--- config.mk ---
export PLATFORM = asap7
export DESIGN_NAME = power_sequencer
export DESIGN_NICKNAME = d
export VERILOG_FILES = /design/src/rtl/power_sequencer.sv
export SDC_FILE = /design/constraint.sdc
export NUM_CORES = 1
export LEC_CHECK = 0
export BUFFER_PORTS_ARGS = -buffer_cell BUFx2_ASAP7_75t_R
export CAP_MARGIN = 30
export CORE_UTILIZATION = 60
export CORNER = TC
export DETAILED_ROUTE_END_ITERATION = 7
export PLACE_DENSITY = 0.81
export SLEW_MARGIN = 10
export SYNTH_ARGS = -nofsm -noshare
export SYNTH_HDL_FRONTEND = slang
export SYNTH_SLANG_ARGS = --single-unit
--- constraint.sdc ---
# times in ps, capacitances in fF
create_clock -name i_clk -period 592 [get_ports i_clk]
set_input_delay 88.8 -clock i_clk [delete_from_list [all_inputs] [get_ports i_clk]]
set_output_delay 88.8 -clock i_clk [all_outputs]
set_load 0.5 [all_outputs]
--- src/rtl/power_sequencer.sv ---
// Three-stage supply sequencer: staged power-up with settle/timeout timing,
// reverse-order power-down and a latched fault with emergency cut of all enables.
module power_sequencer #(
    parameter int SETTLE_CYCLES  = 1000,
    parameter int TIMEOUT_CYCLES = 100000,
    parameter int CNT_W          = 17
) (
    input  logic       i_clk,
    input  logic       i_reset,
    input  logic       i_powerOn,
    input  logic       i_S1Good,
    input  logic       i_S2Good,
    input  logic       i_S3Good,
    output logic       o_S1Enable,
    output logic       o_S2Enable,
    output logic       o_S3Enable,
    output logic       o_monitorResetn,
    output logic       o_powerGood,
    output logic       o_busy,
    output logic       o_fault,
    output logic [1:0] o_faultStage,
    output logic       o_faultTimeout
);

    typedef enum logic [3:0] {
        ST_OFF, ST_UP_S1, ST_SET_S1, ST_UP_S2, ST_SET_S2, ST_UP_S3, ST_SET_S3,
        ST_ON, ST_DN_S3, ST_DN_S2, ST_DN_S1, ST_FAULT
    } state_t;

    localparam logic [CNT_W-1:0] C_SETTLE_LAST  = CNT_W'(SETTLE_CYCLES - 1);
    localparam logic [CNT_W-1:0] C_TIMEOUT_LAST = CNT_W'(TIMEOUT_CYCLES - 1);

    state_t           r_state;
    state_t           w_state_nxt;
    logic [CNT_W-1:0] r_cnt;
    logic [1:0]       w_fstage_nxt;
    logic             w_ftimeout_nxt;
    logic [1:0]       w_fail1;
    logic [1:0]       w_fail2;
    logic [1:0]       w_fail3;
    logic             w_settle_done;
    logic             w_timeout;
    logic             w_counting;
    logic             w_s1_en;
    logic             w_s2_en;
    logic             w_s3_en;
    logic             w_busy;

    // Lowest failing stage among the stages enabled so far; 0 means all good.
    assign w_fail1 = !i_S1Good ? 2'd1 : 2'd0;
    assign w_fail2 = !i_S1Good ? 2'd1 : (!i_S2Good ? 2'd2 : 2'd0);
    assign w_fail3 = !i_S1Good ? 2'd1 : (!i_S2Good ? 2'd2 : (!i_S3Good ? 2'd3 : 2'd0));

    assign w_settle_done = (r_cnt == C_SETTLE_LAST);
    assign w_timeout     = (r_cnt == C_TIMEOUT_LAST);
    assign w_counting    = r_state inside {ST_UP_S1, ST_SET_S1, ST_UP_S2, ST_SET_S2,
                                           ST_UP_S3, ST_SET_S3, ST_DN_S3, ST_DN_S2, ST_DN_S1};

    always_comb begin
        w_state_nxt    = r_state;
        w_fstage_nxt   = o_faultStage;
        w_ftimeout_nxt = o_faultTimeout;
        case (r_state)
            ST_OFF: if (i_powerOn) w_state_nxt = ST_UP_S1;
            ST_UP_S1: begin
                if (!i_powerOn)    w_state_nxt = ST_DN_S1;
                else if (i_S1Good) w_state_nxt = ST_SET_S1;
                else if (w_timeout) begin
                    w_state_nxt = ST_FAULT; w_fstage_nxt = 2'd1; w_ftimeout_nxt = 1'b1;
                end
            end
            ST_SET_S1: begin
                if (!i_powerOn) w_state_nxt = ST_DN_S1;
                else if (w_fail1 != 2'd0) begin
                    w_state_nxt = ST_FAULT; w_fstage_nxt = w_fail1; w_ftimeout_nxt = 1'b0;
                end
                else if (w_settle_done) w_state_nxt = ST_UP_S2;
            end
            ST_UP_S2: begin
                if (!i_powerOn)    w_state_nxt = ST_DN_S2;
                else if (i_S2Good) w_state_nxt = ST_SET_S2;
                else if (w_timeout) begin
                    w_state_nxt = ST_FAULT; w_fstage_nxt = 2'd2; w_ftimeout_nxt = 1'b1;
                end
            end
            ST_SET_S2: begin
                if (!i_powerOn) w_state_nxt = ST_DN_S2;
                else if (w_fail2 != 2'd0) begin
                    w_state_nxt = ST_FAULT; w_fstage_nxt = w_fail2; w_ftimeout_nxt = 1'b0;
                end
                else if (w_settle_done) w_state_nxt = ST_UP_S3;
            end
            ST_UP_S3: begin
                if (!i_powerOn)    w_state_nxt = ST_DN_S3;
                else if (i_S3Good) w_state_nxt = ST_SET_S3;
                else if (w_timeout) begin
                    w_state_nxt = ST_FAULT; w_fstage_nxt = 2'd3; w_ftimeout_nxt = 1'b1;
                end
            end
            ST_SET_S3: begin
                if (!i_powerOn) w_state_nxt = ST_DN_S3;
                else if (w_fail3 != 2'd0) begin
                    w_state_nxt = ST_FAULT; w_fstage_nxt = w_fail3; w_ftimeout_nxt = 1'b0;
                end
                else if (w_settle_done) w_state_nxt = ST_ON;
            end
            ST_ON: begin
                if (w_fail3 != 2'd0) begin
                    w_state_nxt = ST_FAULT; w_fstage_nxt = w_fail3; w_ftimeout_nxt = 1'b0;
                end
                else if (!i_powerOn) w_state_nxt = ST_DN_S3;
            end
            ST_DN_S3: if (w_settle_done) w_state_nxt = ST_DN_S2;
            ST_DN_S2: if (w_settle_done) w_state_nxt = ST_DN_S1;
            ST_DN_S1: if (w_settle_done) w_state_nxt = ST_OFF;
            ST_FAULT: begin
                if (!i_powerOn) begin
                    w_state_nxt = ST_OFF; w_fstage_nxt = 2'd0; w_ftimeout_nxt = 1'b0;
                end
            end
            default: w_state_nxt = ST_OFF;
        endcase
    end

    // Outputs are decoded from the next state so they register together with it.
    assign w_s1_en = w_state_nxt inside {ST_UP_S1, ST_SET_S1, ST_UP_S2, ST_SET_S2,
                                         ST_UP_S3, ST_SET_S3, ST_ON, ST_DN_S3, ST_DN_S2};
    assign w_s2_en = w_state_nxt inside {ST_UP_S2, ST_SET_S2, ST_UP_S3, ST_SET_S3,
                                         ST_ON, ST_DN_S3};
    assign w_s3_en = w_state_nxt inside {ST_UP_S3, ST_SET_S3, ST_ON};
    assign w_busy  = w_state_nxt inside {ST_UP_S1, ST_SET_S1, ST_UP_S2, ST_SET_S2,
                                         ST_UP_S3, ST_SET_S3, ST_DN_S3, ST_DN_S2, ST_DN_S1};

    always_ff @(posedge i_clk or posedge i_reset) begin
        if (i_reset) begin
            r_state         <= ST_OFF;
            r_cnt           <= '0;
            o_S1Enable      <= 1'b0;
            o_S2Enable      <= 1'b0;
            o_S3Enable      <= 1'b0;
            o_monitorResetn <= 1'b0;
            o_powerGood     <= 1'b0;
            o_busy          <= 1'b0;
            o_fault         <= 1'b0;
            o_faultStage    <= 2'd0;
            o_faultTimeout  <= 1'b0;
        end else begin
            r_state         <= w_state_nxt;
            if (w_state_nxt != r_state) r_cnt <= '0;
            else if (w_counting)        r_cnt <= r_cnt + CNT_W'(1);
            o_S1Enable      <= w_s1_en;
            o_S2Enable      <= w_s2_en;
            o_S3Enable      <= w_s3_en;
            o_monitorResetn <= (w_state_nxt != ST_OFF);
            o_powerGood     <= (w_state_nxt == ST_ON);
            o_busy          <= w_busy;
            o_fault         <= (w_state_nxt == ST_FAULT);
            o_faultStage    <= w_fstage_nxt;
            o_faultTimeout  <= w_ftimeout_nxt;
        end
    end

endmodule

# After elaboration in Yosys (flattened, before gate mapping)
# Index checks and enable logic that the tools add are counted.
[totals] ff_bits=31 elab_cells=130 input_bits=6 out_inout_bits=10
[op_classes] n_addsub=1 n_reduce_logical=14 n_eq_ne=40 muxes=64
[op_table] cell="two-way mux 4 bit" n=23
[op_table] cell="case mux 4 bit (12 select lines)" n=1
[op_table] cell="two-way mux 2 bit" n=21
[op_table] cell="two-way mux 17 bit" n=2
[op_table] cell="== test 4 x 3 -> 1 bit (second input constant)" n=8
[op_table] cell="== test 4 bit (second input constant)" n=8
[op_table] cell="nonzero test 9 bit" n=3
[op_table] cell="!= test 2 bit (second input constant)" n=13
[op_table] cell="adder 17 x 1 -> 17 bit (second input constant)" n=1
[op_table] cell="== test 17 x 10 -> 1 bit (second input constant)" n=1
[op_table] cell="== test 17 bit (second input constant)" n=1
[op_table] cell="== test 4 x 2 -> 1 bit (second input constant)" n=4
[op_table] cell="case mux 2 bit (8 select lines)" n=1
[op_table] cell="AND reduction 16 bit" n=1
[op_table] cell="two-way mux 1 bit" n=15
[op_table] cell="AND reduction 13 bit" n=1
[op_table] cell="== test 4 x 1 -> 1 bit (second input constant)" n=2
[op_table] cell="case mux 1 bit (8 select lines)" n=1
[op_table] cell="nonzero test 2 bit" n=4
[op_table] cell="nonzero test 8 bit" n=1
[op_table] cell="nonzero test 6 bit" n=1
[op_table] cell="logical NOT 4 bit" n=1
[op_table] cell="!= test 2 x 1 -> 1 bit (second input constant)" n=2
[op_table] cell="!= test 4 bit" n=1
[op_table] cell="2 further kinds" n=2

# Longest topological paths before layout
# Gate-level depths: netlist of the first run.
[logic_depth] word_depth=9 depth_mapped=11 mapped_depth_nobuf=8

# Worst setup path after synthesis of the first run
# Ideal clock, no wire load.
[synth_path] path_type="input to register" start="input i_powerOn" end="register r_cnt[0]" path_buffers=3 setup_ps=19.9 path_slack_ps=219.4 t_required_ps=572.1 arrival_ps=352.6 cell_stages=10 path_cell_list="BUFx3 INVx2 OA21x2 OA211x2 OR4x1 NOR2x1 OA211x2 BUFx6f BUFx12f AND3x2"
[synth_between] elab_chain_len=5 word_cells_on_any_way=14 classes_between="eq/ne (1); mux (12); reduce/logical (1)"
[synth_lines] item="from (decl)" line="10" rtl="input logic i_powerOn,"
[synth_lines] item="two-way mux 4 bit" line="111" rtl="else if (!i_powerOn) w_state_nxt = ST_DN_S3;"
[synth_lines] item="two-way mux 4 bit" line="108" rtl="if (w_fail3 != 2'd0) begin"
[synth_lines] item="case mux 4 bit (12 select lines) (*)" line="63" rtl="case (r_state)"
[synth_lines] item="!= test 4 bit (*)" line="149" rtl="if (w_state_nxt != r_state) r_cnt <= '0;"
[synth_lines] item="two-way mux 17 bit or nonzero test 2 bit (tied branches)"
[synth_lines] item="to (signal assigned)" line="150" rtl="else if (w_counting) r_cnt <= r_cnt + CNT_W'(1);"
[synth_lines] item="to (decl)" line="35" rtl="logic [CNT_W-1:0] r_cnt;"
# Mark *: on every way between the ends. The rest lies on a longest branch, timed or not.
# A chain may end at the register's enable or synchronous reset.

# Worst setup path in the final report of the first run
[layout_path] start="register r_state[0]" end="register r_cnt[16]"
[layout_between] elab_chain_len=6 word_cells_on_any_way=40 classes_between="eq/ne (12); mux (25); reduce/logical (3)"
[layout_lines] item="from (decl)" line="33" rtl="state_t r_state;"
[layout_lines] item="from (signal assigned)" line="148" rtl="r_state <= w_state_nxt;"
[layout_lines] item="two-way mux 4 bit (on tied branches)"
[layout_lines] item="two-way mux 4 bit, or another cell as far along" line="102" rtl="else if (w_fail3 != 2'd0) begin"
[layout_lines] item="two-way mux 4 bit, or another cell as far along" line="101" rtl="if (!i_powerOn) w_state_nxt = ST_DN_S3;"
[layout_lines] item="case mux 4 bit (12 select lines)" line="63"
[layout_lines] item="!= test 4 bit" line="149"
[layout_lines] item="two-way mux 17 bit or nonzero test 2 bit (tied branches)"
# Parallel ways exist; a longest one is shown, timed or not.

==> impl_metrics.py, run 1 <==
metrics = {
    "pwr": {
        "peakVddDrop_mv": 3.039,
        "p_sw_frac": 0.4669,
        "p_seq_frac": 0.280,
        "clkPwrFrac": 0.152,
        "intPower_uw": 147.1,
        "power_frac_comb": 0.569,
        "p_leak_uw": 0.02797,
        "powerDensity_nw_per_um2": 7222,
        "p_sw_uw": 128.8,
    },
    "placed_design": {
        "hpwlAfterDp_um": 455.5,
        "gp_congestion": 0.5821,
        "io_buffers": 15,
    },
    "floorplan": {
        "dieArea_um2": 93.59,
        "die_x_um": 9.674,
        "ios": 16,
        "core_um2": 57.56,
        "rows": 28,
        "die_h_um": 9.674,
        "start_util": 0.6140,
    },
    "routing": {
        "vias": 2556,
        "dr_wl_m4_um": 56,
        "via_per_inst": 7.180,
        "drtAntennaViolNets": 0,
        "wl_m2_um": 224,
        "wl_um": 625,
        "route.detailed.drc": 0,
        "m3WireLength_um": 329,
        "wl_per_cell_um": 1.756,
        "drt_iter0_markers": 55,
        "first_pass_iters": 5,
    },
    "logic_synthesis": {
        "synthFlopType": "DFFASRHQNx1",
        "avgSynthCellArea_um2": 0.1334,
        "async_flop_share": 1.000,
        "synth_area_leaders": "DFFASRHQNx1 33%, INVx1 3.6%, OR3x1 3.5%",
        "synth_area_leader_cell": "DFFASRHQNx1",
        "yosysUniqueCellTypes": 45,
        "synth_area_um2": 35.34,
        "seq_area_frac_synth": 0.3325,
        "syn_inst": 265,
        "yosys_warnings": 1,
        "ys_ff_latch": 31,
        "synthTopCellsByCount": "31 x DFFASRHQNx1, 29 x INVx1, 14 x OR3x1",
        "netlist.area_leader.share": 0.3325,
        "yosysMostFrequentCell": "DFFASRHQNx1",
    },
    "sta": {
        "relSlewSlack": 0.1737,
        "worstMarginPinSlew_ps": 264.4,
        "period_minus_slack_ps": 446.3,
        "fin_tns_setup_ps": 0,
        "max_freq_mhz": 2241,
        "final_max_slew_viol_count": 0,
        "rsz0062_at_grt": "false",
        "final-setup-viol-count": 0,
        "skew_ps": 5.239,
        "min_period_over_period": 0.7538,
        "final_hold_viol_count": 0,
        "hold_ws_ps": 55.02,
    },
    "worst_setup_path": {
        "crit_fanout": 19,
        "r2r_slack_ps": 146,
        "path_class": "register to register",
        "critical_path_depth": 7,
        "critPathTopFamily": "simple AND/OR/NAND/NOR gates",
        "r2r_cells": 7,
        "end_kind": "register",
        "path_buf_inv": 0,
        "slowest_delay_ps": 126,
        "crit_required_ps": 624,
        "crit_slowest_cell": "DFFASRHQNx1",
        "crit_arrival_ps": 479,
        "crit_chain": "OR2x2, NOR2x1, OR3x1, OR5x1, OR4x1, XOR2x2, AND3x2",
        "worstSetupStartpointType": "register",
    },
    "run": {
        "cap_violations": 0,
    },
    "global_routing": {
        "grt_overflow_total": 0,
        "grt_usage": 0.08844,
        "grt_pass1_wl_mm": 1.053,
        "grt_max_degree": 32,
        "first_global_vias": 2319,
    },
    "clocking": {
        "clkLatencyLatePin_ps": 51,
        "postCtsSetupBuffers": 0,
        "cts_tree": "done",
        "hold_buffers": 0,
        "clock-sinks": 31,
        "cts_buffer_depth": 2,
        "clk_pin_slew_ps": 30,
        "cts_buffers": 5,
        "cts_htree_levels": 2,
        "root_buffer": "BUFx2",
        "cts.repair.resized": 0,
    },
    "finish": {
        "diodes": 0,
        "layout.nets": 305,
        "num-fill-cells": 318,
        "syn_to_final_growth_pct": 8.086,
        "layout-drive-gt1-share": 0.3400,
        "ff_latch_area_um2": 11.75,
        "multiInputGateArea_um2": 19.68,
    },
    "hold_path": {
        "hold_path.class": "register to register",
        "holdPathStages": 1,
    },
    "status": {
        "outcome": "finished clean",
    },
}
-- path summary, 6_finish.rpt --
path | end | start
max | r_cnt[16] | r_state[0]
max in group asynchronous | r_cnt[3] | i_reset
max reg2reg | r_cnt[16] | r_state[0]
min | o_faultStage[0] | o_faultStage[0]
min in group asynchronous | r_cnt[9] | i_reset
min reg2reg | o_faultStage[0] | o_faultStage[0]
-- power by group through the flow --
stage	clock network [uW]	registers (uW)	logic [uW]
2_1_floorplan	0	67.0	174
3_3_place_gp	0	78.4	155
3_5_place_dp	0	78.5	154
4_1_cts	42.8	76.9	155
5_1_grt	44.8	78.3	164
6_report	41.8	77.1	157
-- per-layer routing --
| metal | vias to the layer above | GRT usage | part of all wire |
|---|---|---|---|
| M1 | 982 | - | - |
| M3 | 149 | 0.1865 | 0.53 |
| M4 | 16 | 0.01667 | 0.090 |
| M2 | 1409 | 0.2037 | 0.36 |
| M6 | 0 | 0 | 0 |
| M5 | 0 | 0.02161 | 0.024 |
| M7 | - | 0 | 0 |
-- per-stage QoR --
step	util	total power (uW)	instances	setup slack (ps)	area (um^2)
2_1_floorplan	-	241.0	295	219.4	36.65
3_3_place_gp	0.6497	233.2	348	156.9	37.40
3_5_place_dp	0.6497	232.9	348	155.2	37.40
4_1_cts	0.6636	274.8	356	149.2	38.20
5_1_grt	0.6636	287.1	356	132.0	38.20
6_report	0.6636	275.9	356	145.7	38.20
-- area by class of cell --
class,instances,area share
flip-flops and latches,31,0.3076
well taps,56,0.04275
inverters,34,0.04237
clock inverters,1,0.002290
multi-input cells,178,0.5153
clock buffers,7,0.01870
tie cells,31,0.03550
repair buffers,18,0.03550
-- sequential cells by signal, summed over array words and instances (netlist names) --
signal and cells:
o_faultStage 2, o_monitorResetn 1, o_busy 1, o_powerGood 1, o_faultTimeout 1, o_S2Enable 1
r_cnt 17, o_fault 1, o_S3Enable 1, r_state 4, o_S1Enable 1
-- worst reg2reg max path, stage delays in order, from the launching register on --
cell and delay (ps):
DFFASRHQNx1 126, OR2x2 51, NOR2x1 14, OR3x1 59, OR5x1 72, OR4x1 45
XOR2x2 35, AND3x2 27
-- cells in the final DEF (no fill, tap or decap), types with 9 or more instances in the layout --
cell type    netlist  routed
OAI21x1            9       9
AO21x1            12      12
AND2x2            11      11
NAND2x1            9       9
DFFASRHQNx1       31      31
BUFx2              6      20
AND4x1            10      10
TIEHIx1            1      31
OR3x1             14      14
OA21x2            10      10
INVx1             29      29
AND3x2            10      10
-- cells by family after synthesis --
logic type / after synthesis / share of synthesized area
DFF: 31 / 0.3325
xor gates and xnor gates: 12 / 0.05487
and+or+nand+nor: 107 / 0.2983
adders and majority gates: 2 / 0.007426
other: 1 / 0.001238
AOI/OAI and AO/OA: 57 / 0.1964
buffers and inverters: 55 / 0.1093
Note: power is estimated with default switching activity, not from simulation.
==> run 2, diff against run 1 <==
- CORE_UTILIZATION: 60 -> 55
- PLACE_DENSITY: 0.81 -> 0.78
- clock period: 592 -> 410 ps (I/O delays scaled with it)
==> run 2 against run 1 <==
  * Core utilization fell by 3.1 points
  * Final area rose by 3.0%
  * First-iteration DRC count fell by 11%
  * Global-route usage fell by 0.061 points
  * Clock skew rose by 0.16 ps
  * Maximum frequency rose by 13%
  * Non-clock buffer count rose by 13
  * Count of clock-buffer cells in the layout fell by 1
  * Clock power rose by 40%
  * Register-to-register slack got worse by 130 ps
  * Worst hold slack got worse by 0.37 ps
  * Final cell count rose by 4.2%
==> impl_metrics.py, run 2 (synthesis results as in run 1) <==
metrics = {
    "status": {
        "outcome": "finished clean",
    },
    "global_routing": {
        "first_global_vias": 2422,
        "grt_max_degree": 32,
        "grt_pass1_wl_mm": 1.130,
        "grt_overflow_total": 0,
        "grt_usage": 0.08783,
    },
    "finish": {
        "layout.nets": 318,
        "fin_cells": 371,
        "fin_area_um2": 39.34,
        "diodes": 0,
        "final_cell_mix": "31 x DFFASRHQNx1, 31 x TIEHIx1, 29 x INVx1",
        "reg.largest.list": "r_cnt: 17 flops, r_state: 4 flops, o_faultStage: 2 flops",
        "syn_to_final_growth_pct": 11.30,
        "regMostFlops": "r_cnt",
        "largest_reg_flops": 17,
        "layout-drive-gt1-share": 0.3674,
    },
    "routing": {
        "route.detailed.drc": 0,
        "routed.top_layer": "M6",
        "wl_m2_um": 240,
        "wl_per_cell_um": 1.814,
        "first_pass_iters": 4,
        "via_per_inst": 7.137,
        "wl_um": 673,
        "dr_wl_m4_um": 62,
        "vias": 2648,
        "m3WireLength_um": 350,
        "drt_iter0_markers": 49,
        "drtAntennaViolNets": 0,
    },
    "sta": {
        "final-setup-viol-count": 0,
        "period_minus_slack_ps": 394.7,
        "fin_tns_setup_ps": 0,
        "rsz0062_at_grt": "false",
        "skew_ps": 5.394,
        "final_hold_viol_count": 0,
        "finalWorstSetupSlack_ps": 15.28,
        "final_max_slew_viol_count": 0,
        "min_period_over_period": 0.9627,
        "max_freq_mhz": 2533,
        "relSlewSlack": 0.1633,
        "worstMarginPinSlew_ps": 267.7,
    },
    "floorplan": {
        "core_um2": 62.15,
        "die_x_um": 10.02,
        "die_h_um": 10.02,
        "dieArea_um2": 100.3,
        "start_util": 0.5686,
        "ios": 16,
        "rows": 29,
    },
    "placed_design": {
        "placedCellCount": 363,
        "dpl_worst_slack_ps": 26.44,
        "io_buffers": 15,
        "gp_congestion": 0.6046,
        "detailed_place.area_um2": 38.59,
        "hpwlAfterDp_um": 501,
    },
    "worst_setup_path": {
        "r2r_cells": 8,
        "crit_arrival_ps": 429,
        "r2r_slack_ps": 15,
        "crit_required_ps": 444,
        "worstSetupStartpointType": "register",
        "path_class": "register to register",
        "end_kind": "register",
        "reg2reg_to": "r_cnt[7]",
        "crit_fanout": 17,
        "r2r_start": "r_state[0]",
    },
    "clocking": {
        "cts_tree": "done",
        "clock-sinks": 31,
        "root_buffer": "BUFx2",
        "cts_buffer_depth": 2,
        "hold_buffers": 0,
        "clk_pin_slew_ps": 34,
        "cts_htree_levels": 2,
        "clkLatencyLatePin_ps": 53,
        "cts.repair.resized": 0,
        "postCtsSetupBuffers": 0,
        "cts_buffers": 5,
    },
    "hold_path": {
        "worst_hold_startpoint": "o_faultStage[0]",
        "hold_path_end": "o_faultStage[0]",
        "hold_path.class": "register to register",
        "holdPathStages": 1,
    },
    "pwr": {
        "peakVddDrop_mv": 3.011,
        "powerDensity_nw_per_um2": 10550,
        "p_leak_uw": 0.02968,
    },
    "run": {
        "cap_violations": 0,
    },
}
## run 2: worst max-delay path, stage by stage (launching register included)
cell         delay [ps]
DFFASRHQNx1          86
BUFx3                39
NAND2x1              15
OA21x2               20
OA211x2              34
OR4x1                46
NOR2x1               26
OA211x2              57
AND4x2               45
## run 2: worst max-delay path by stage
stage                     from         to  slack, ps  cells past startpoint
floorplan           r_state[1]  r_cnt[16]         39                      9
global placement    r_state[0]   r_cnt[9]         30                      8
detailed placement  r_state[0]   r_cnt[9]         26                      8
CTS                 r_state[0]   r_cnt[9]         20                      8
global route        r_state[0]   r_cnt[9]          7                      8
finish              r_state[0]   r_cnt[7]         15                      8
## run 2: per-stage QoR
step           total power, uW  hold WS (ps)    util
2_1_floorplan            348.0         54.78       -
3_3_place_gp             355.0         56.23  0.6209
3_5_place_dp             356.3         56.66  0.6209
4_1_cts                  414.9         54.64  0.6329
5_1_grt                  430.4         53.77  0.6329
6_report                 415.1         54.64  0.6329
## run 2: layer usage
layer,global-route usage,vias up
M7,0,-
M6,0,0
M5,0.02511,3
M4,0.02163,22
M3,0.1851,172
M2,0.1942,1442
M1,-,1009
## run 2: layout make-up
class / count / area [um^2]
Tap cell: 58 / 1.691
Sequential cell: 31 / 11.75
Inverter: 34 / 1.618
Clock inverter: 2 / 0.1750
Multi-Input combinational cell: 178 / 19.68
Clock buffer: 6 / 0.5686
Timing Repair Buffer: 31 / 2.493
Tie cell: 31 / 1.356
Fill cell: 346 / 22.82
## run 2: where the power goes
part	leakage (uW)	switching, uW	internal [uW]
registers	0.00473	14.7	85.9
clock network	0.000853	33.6	24.9
logic	0.0241	146	110
total	0.0297	195	220
==> run 3, diff against run 2 <==
- ABC_AREA: default -> 1
- CORE_UTILIZATION: 55 -> 56
- PLACE_DENSITY: 0.78 -> 0.79
==> run 3 against run 2 <==
  * Final cell count increased by 18%
  * Synthesized area grew 18%
  * Count of clock-buffer cells in the layout increased by 1
  * Final area up 18%
  * First-iteration DRC count down 49%
  * Maximum frequency up 7.7%
  * Die area grew 13%
  * Worst hold slack hardly changed
  * Wire length increased by 2.5%
  * Sequential power decreased by 9.9%
==> impl_metrics.py, run 3 <==
metrics = {
    "status": {
        "outcome": "finished clean",
    },
    "logic_synthesis": {
        "synthFlopType": "DFFASRHQNx1",
        "syn_inst": 322,
        "async_flop_share": 1.000,
        "synthTopCellsByCount": "52 x NOR2x1, 48 x INVx1, 35 x NAND2x1",
        "yosysUniqueCellTypes": 36,
        "synth_area_leaders": "DFFASRHQNx1 28%, NOR2x1 11%, NAND3x1 7.7%",
        "synth_area_leader_cell": "DFFASRHQNx1",
        "avgSynthCellArea_um2": 0.1298,
        "yosys_warnings": 1,
        "ys_ff_latch": 31,
        "yosysMostFrequentCell": "NOR2x1",
        "netlist.area_leader.share": 0.2811,
        "seq_area_frac_synth": 0.2811,
        "synth_area_um2": 41.80,
    },
    "routing": {
        "route.detailed.drc": 0,
        "wl_um": 690,
        "vias": 2668,
        "drt_iter0_markers": 25,
        "drtAntennaViolNets": 0,
        "via_per_inst": 6.105,
        "first_pass_iters": 4,
        "wl_per_cell_um": 1.579,
    },
    "clocking": {
        "cts_buffer_depth": 2,
        "cts_tree": "done",
        "clock-sinks": 31,
        "root_buffer": "BUFx2",
        "clkLatencyLatePin_ps": 51,
        "clk_pin_slew_ps": 30,
        "cts.repair.resized": 0,
        "cts_htree_levels": 2,
        "cts_buffers": 5,
        "hold_buffers": 0,
        "postCtsSetupBuffers": 0,
    },
    "sta": {
        "rsz0062_at_grt": "false",
        "period_minus_slack_ps": 366.6,
        "fin_tns_setup_ps": 0,
        "max_freq_mhz": 2728,
        "finalWorstSetupSlack_ps": 43.37,
        "worstMarginPinSlew_ps": 253.4,
        "min_period_over_period": 0.8942,
        "final_hold_viol_count": 0,
        "skew_ps": 4.139,
        "relSlewSlack": 0.2080,
        "final-setup-viol-count": 0,
        "final_max_slew_viol_count": 0,
    },
    "global_routing": {
        "grt_overflow_total": 0,
        "grt_pass1_wl_mm": 1.171,
        "grt_usage": 0.08122,
        "grt_max_degree": 32,
        "first_global_vias": 2559,
    },
    "floorplan": {
        "die_x_um": 10.64,
        "start_util": 0.5817,
        "ios": 16,
        "dieArea_um2": 113.2,
        "die_h_um": 10.64,
        "rows": 31,
        "core_um2": 71.86,
    },
    "hold_path": {
        "hold_path.class": "primary input to register",
        "hold_path_end": "r_state[0]",
        "worst_hold_startpoint": "i_powerOn",
        "holdPathStages": 3,
    },
    "worst_setup_path": {
        "path_buf_inv": 2,
        "crit_fanout": 6,
        "cpMostUsedCell": "NAND2x1",
        "path_class": "register to register",
        "r2r_cells": 12,
        "crit_arrival_ps": 400,
        "slowest_delay_ps": 80,
        "r2r_slack_ps": 43,
        "crit_chain": "INVx1, NAND3x1, NOR3x1, NAND2x1, NAND2x1, NAND2x1, NOR2x2, NAND2x2, XOR2x1, NAND2x2, BUFx6f, NOR2x2",
        "end_kind": "register",
        "crit_slowest_cell": "DFFASRHQNx1",
        "r2r_start": "r_cnt[7]",
        "critPathTopFamily": "simple AND/OR/NAND/NOR gates",
        "worstSetupStartpointType": "register",
        "crit_required_ps": 444,
        "reg2reg_to": "r_cnt[0]",
    },
    "finish": {
        "syn_to_final_growth_pct": 11.16,
        "num-fill-cells": 371,
        "final_common_cell": "NOR2x1",
        "layout-drive-gt1-share": 0.2640,
        "reg.largest.list": "r_cnt: 17 flops, r_state: 4 flops, o_faultStage: 2 flops",
        "final_cell_mix": "52 x NOR2x1, 48 x INVx1, 35 x NAND2x1",
        "regMostFlops": "r_cnt",
        "layout.nets": 381,
        "largest_reg_flops": 17,
        "diodes": 0,
    },
    "placed_design": {
        "gp_congestion": 0.5789,
        "hpwlAfterDp_um": 561.6,
        "dpl_worst_slack_ps": 14.02,
        "io_buffers": 15,
    },
    "pwr": {
        "p_leak_uw": 0.03453,
        "powerDensity_nw_per_um2": 10780,
        "peakVddDrop_mv": 3.749,
    },
    "run": {
        "cap_violations": 0,
    },
}
## run 3: metrics by stage
| stage | instance area (um^2) | power, uW | utilization | instances | hold slack [ps] |
|---|---|---|---|---|---|
| floorplan | 43.11 | 398.6 | - | 352 | 68.91 |
| global placement | 45.26 | 409.9 | 0.6297 | 426 | 71.28 |
| detailed placement | 45.26 | 412.8 | 0.6297 | 426 | 73.32 |
| CTS | 46.00 | 474.2 | 0.6401 | 433 | 52.96 |
| global route | 46.47 | 519.4 | 0.6466 | 437 | 53.53 |
| finish | 46.47 | 501.0 | 0.6466 | 437 | 54.62 |
## run 3: where the power goes
part | switching (uW) | internal, uW
clock network | 30.4 | 30.7
logic | 225 | 124
registers | 5.63 | 85.4
total | 261 | 240
## run 3: layout make-up
cell class	instances	area (um^2)	area share
clock buffers	7	0.7436	0.01600
flip-flops and latches	31	11.75	0.2529
repair buffers	24	2.114	0.04550
inverters	55	2.654	0.05711
tie cells	31	1.356	0.02918
well taps	62	1.808	0.03891
multi-input cells	227	26.04	0.5604
## run 3: cell families (layout without fill, tap and decap cells)
kind of cell | count (synthesis) | in the layout | synth area share
other | 1 | 31 | 0.001046
buffers and inverters | 63 | 86 | 0.09487
AND/OR/NAND/NOR | 167 | 167 | 0.4454
AO/OA/AOI/OAI | 47 | 47 | 0.1273
flip-flops | 31 | 31 | 0.2811
XOR/XNOR | 13 | 13 | 0.05023
## run 3: tightest hold or removal path, cell delays in order
cell and delay [ps]:
BUFx2 29, OAI21x1 17, NAND2x2 14
## run 3: per-layer routing
| layer | GRT usage | vias up | wire length, um |
|---|---|---|---|
| M2 | 0.1806 | 1482 | 255 |
| M6 | 0 | 0 | 0 |
| M1 | - | 1068 | - |
| M7 | 0 | - | 0 |
| M3 | 0.1766 | 106 | 369 |
| M4 | 0.02092 | 12 | 56 |
| M5 | 0.01313 | 0 | 9 |
## run 3: worst max path at each step
stage	start	endpoint	cells past startpoint
detailed placement	r_state[3]	r_cnt[7]	13
CTS	r_state[3]	r_cnt[12]	13
floorplan	r_state[2]	r_cnt[0]	15
finish	r_cnt[7]	r_cnt[0]	12
global placement	r_state[3]	r_cnt[13]	13
global route	r_cnt[8]	r_cnt[0]	12
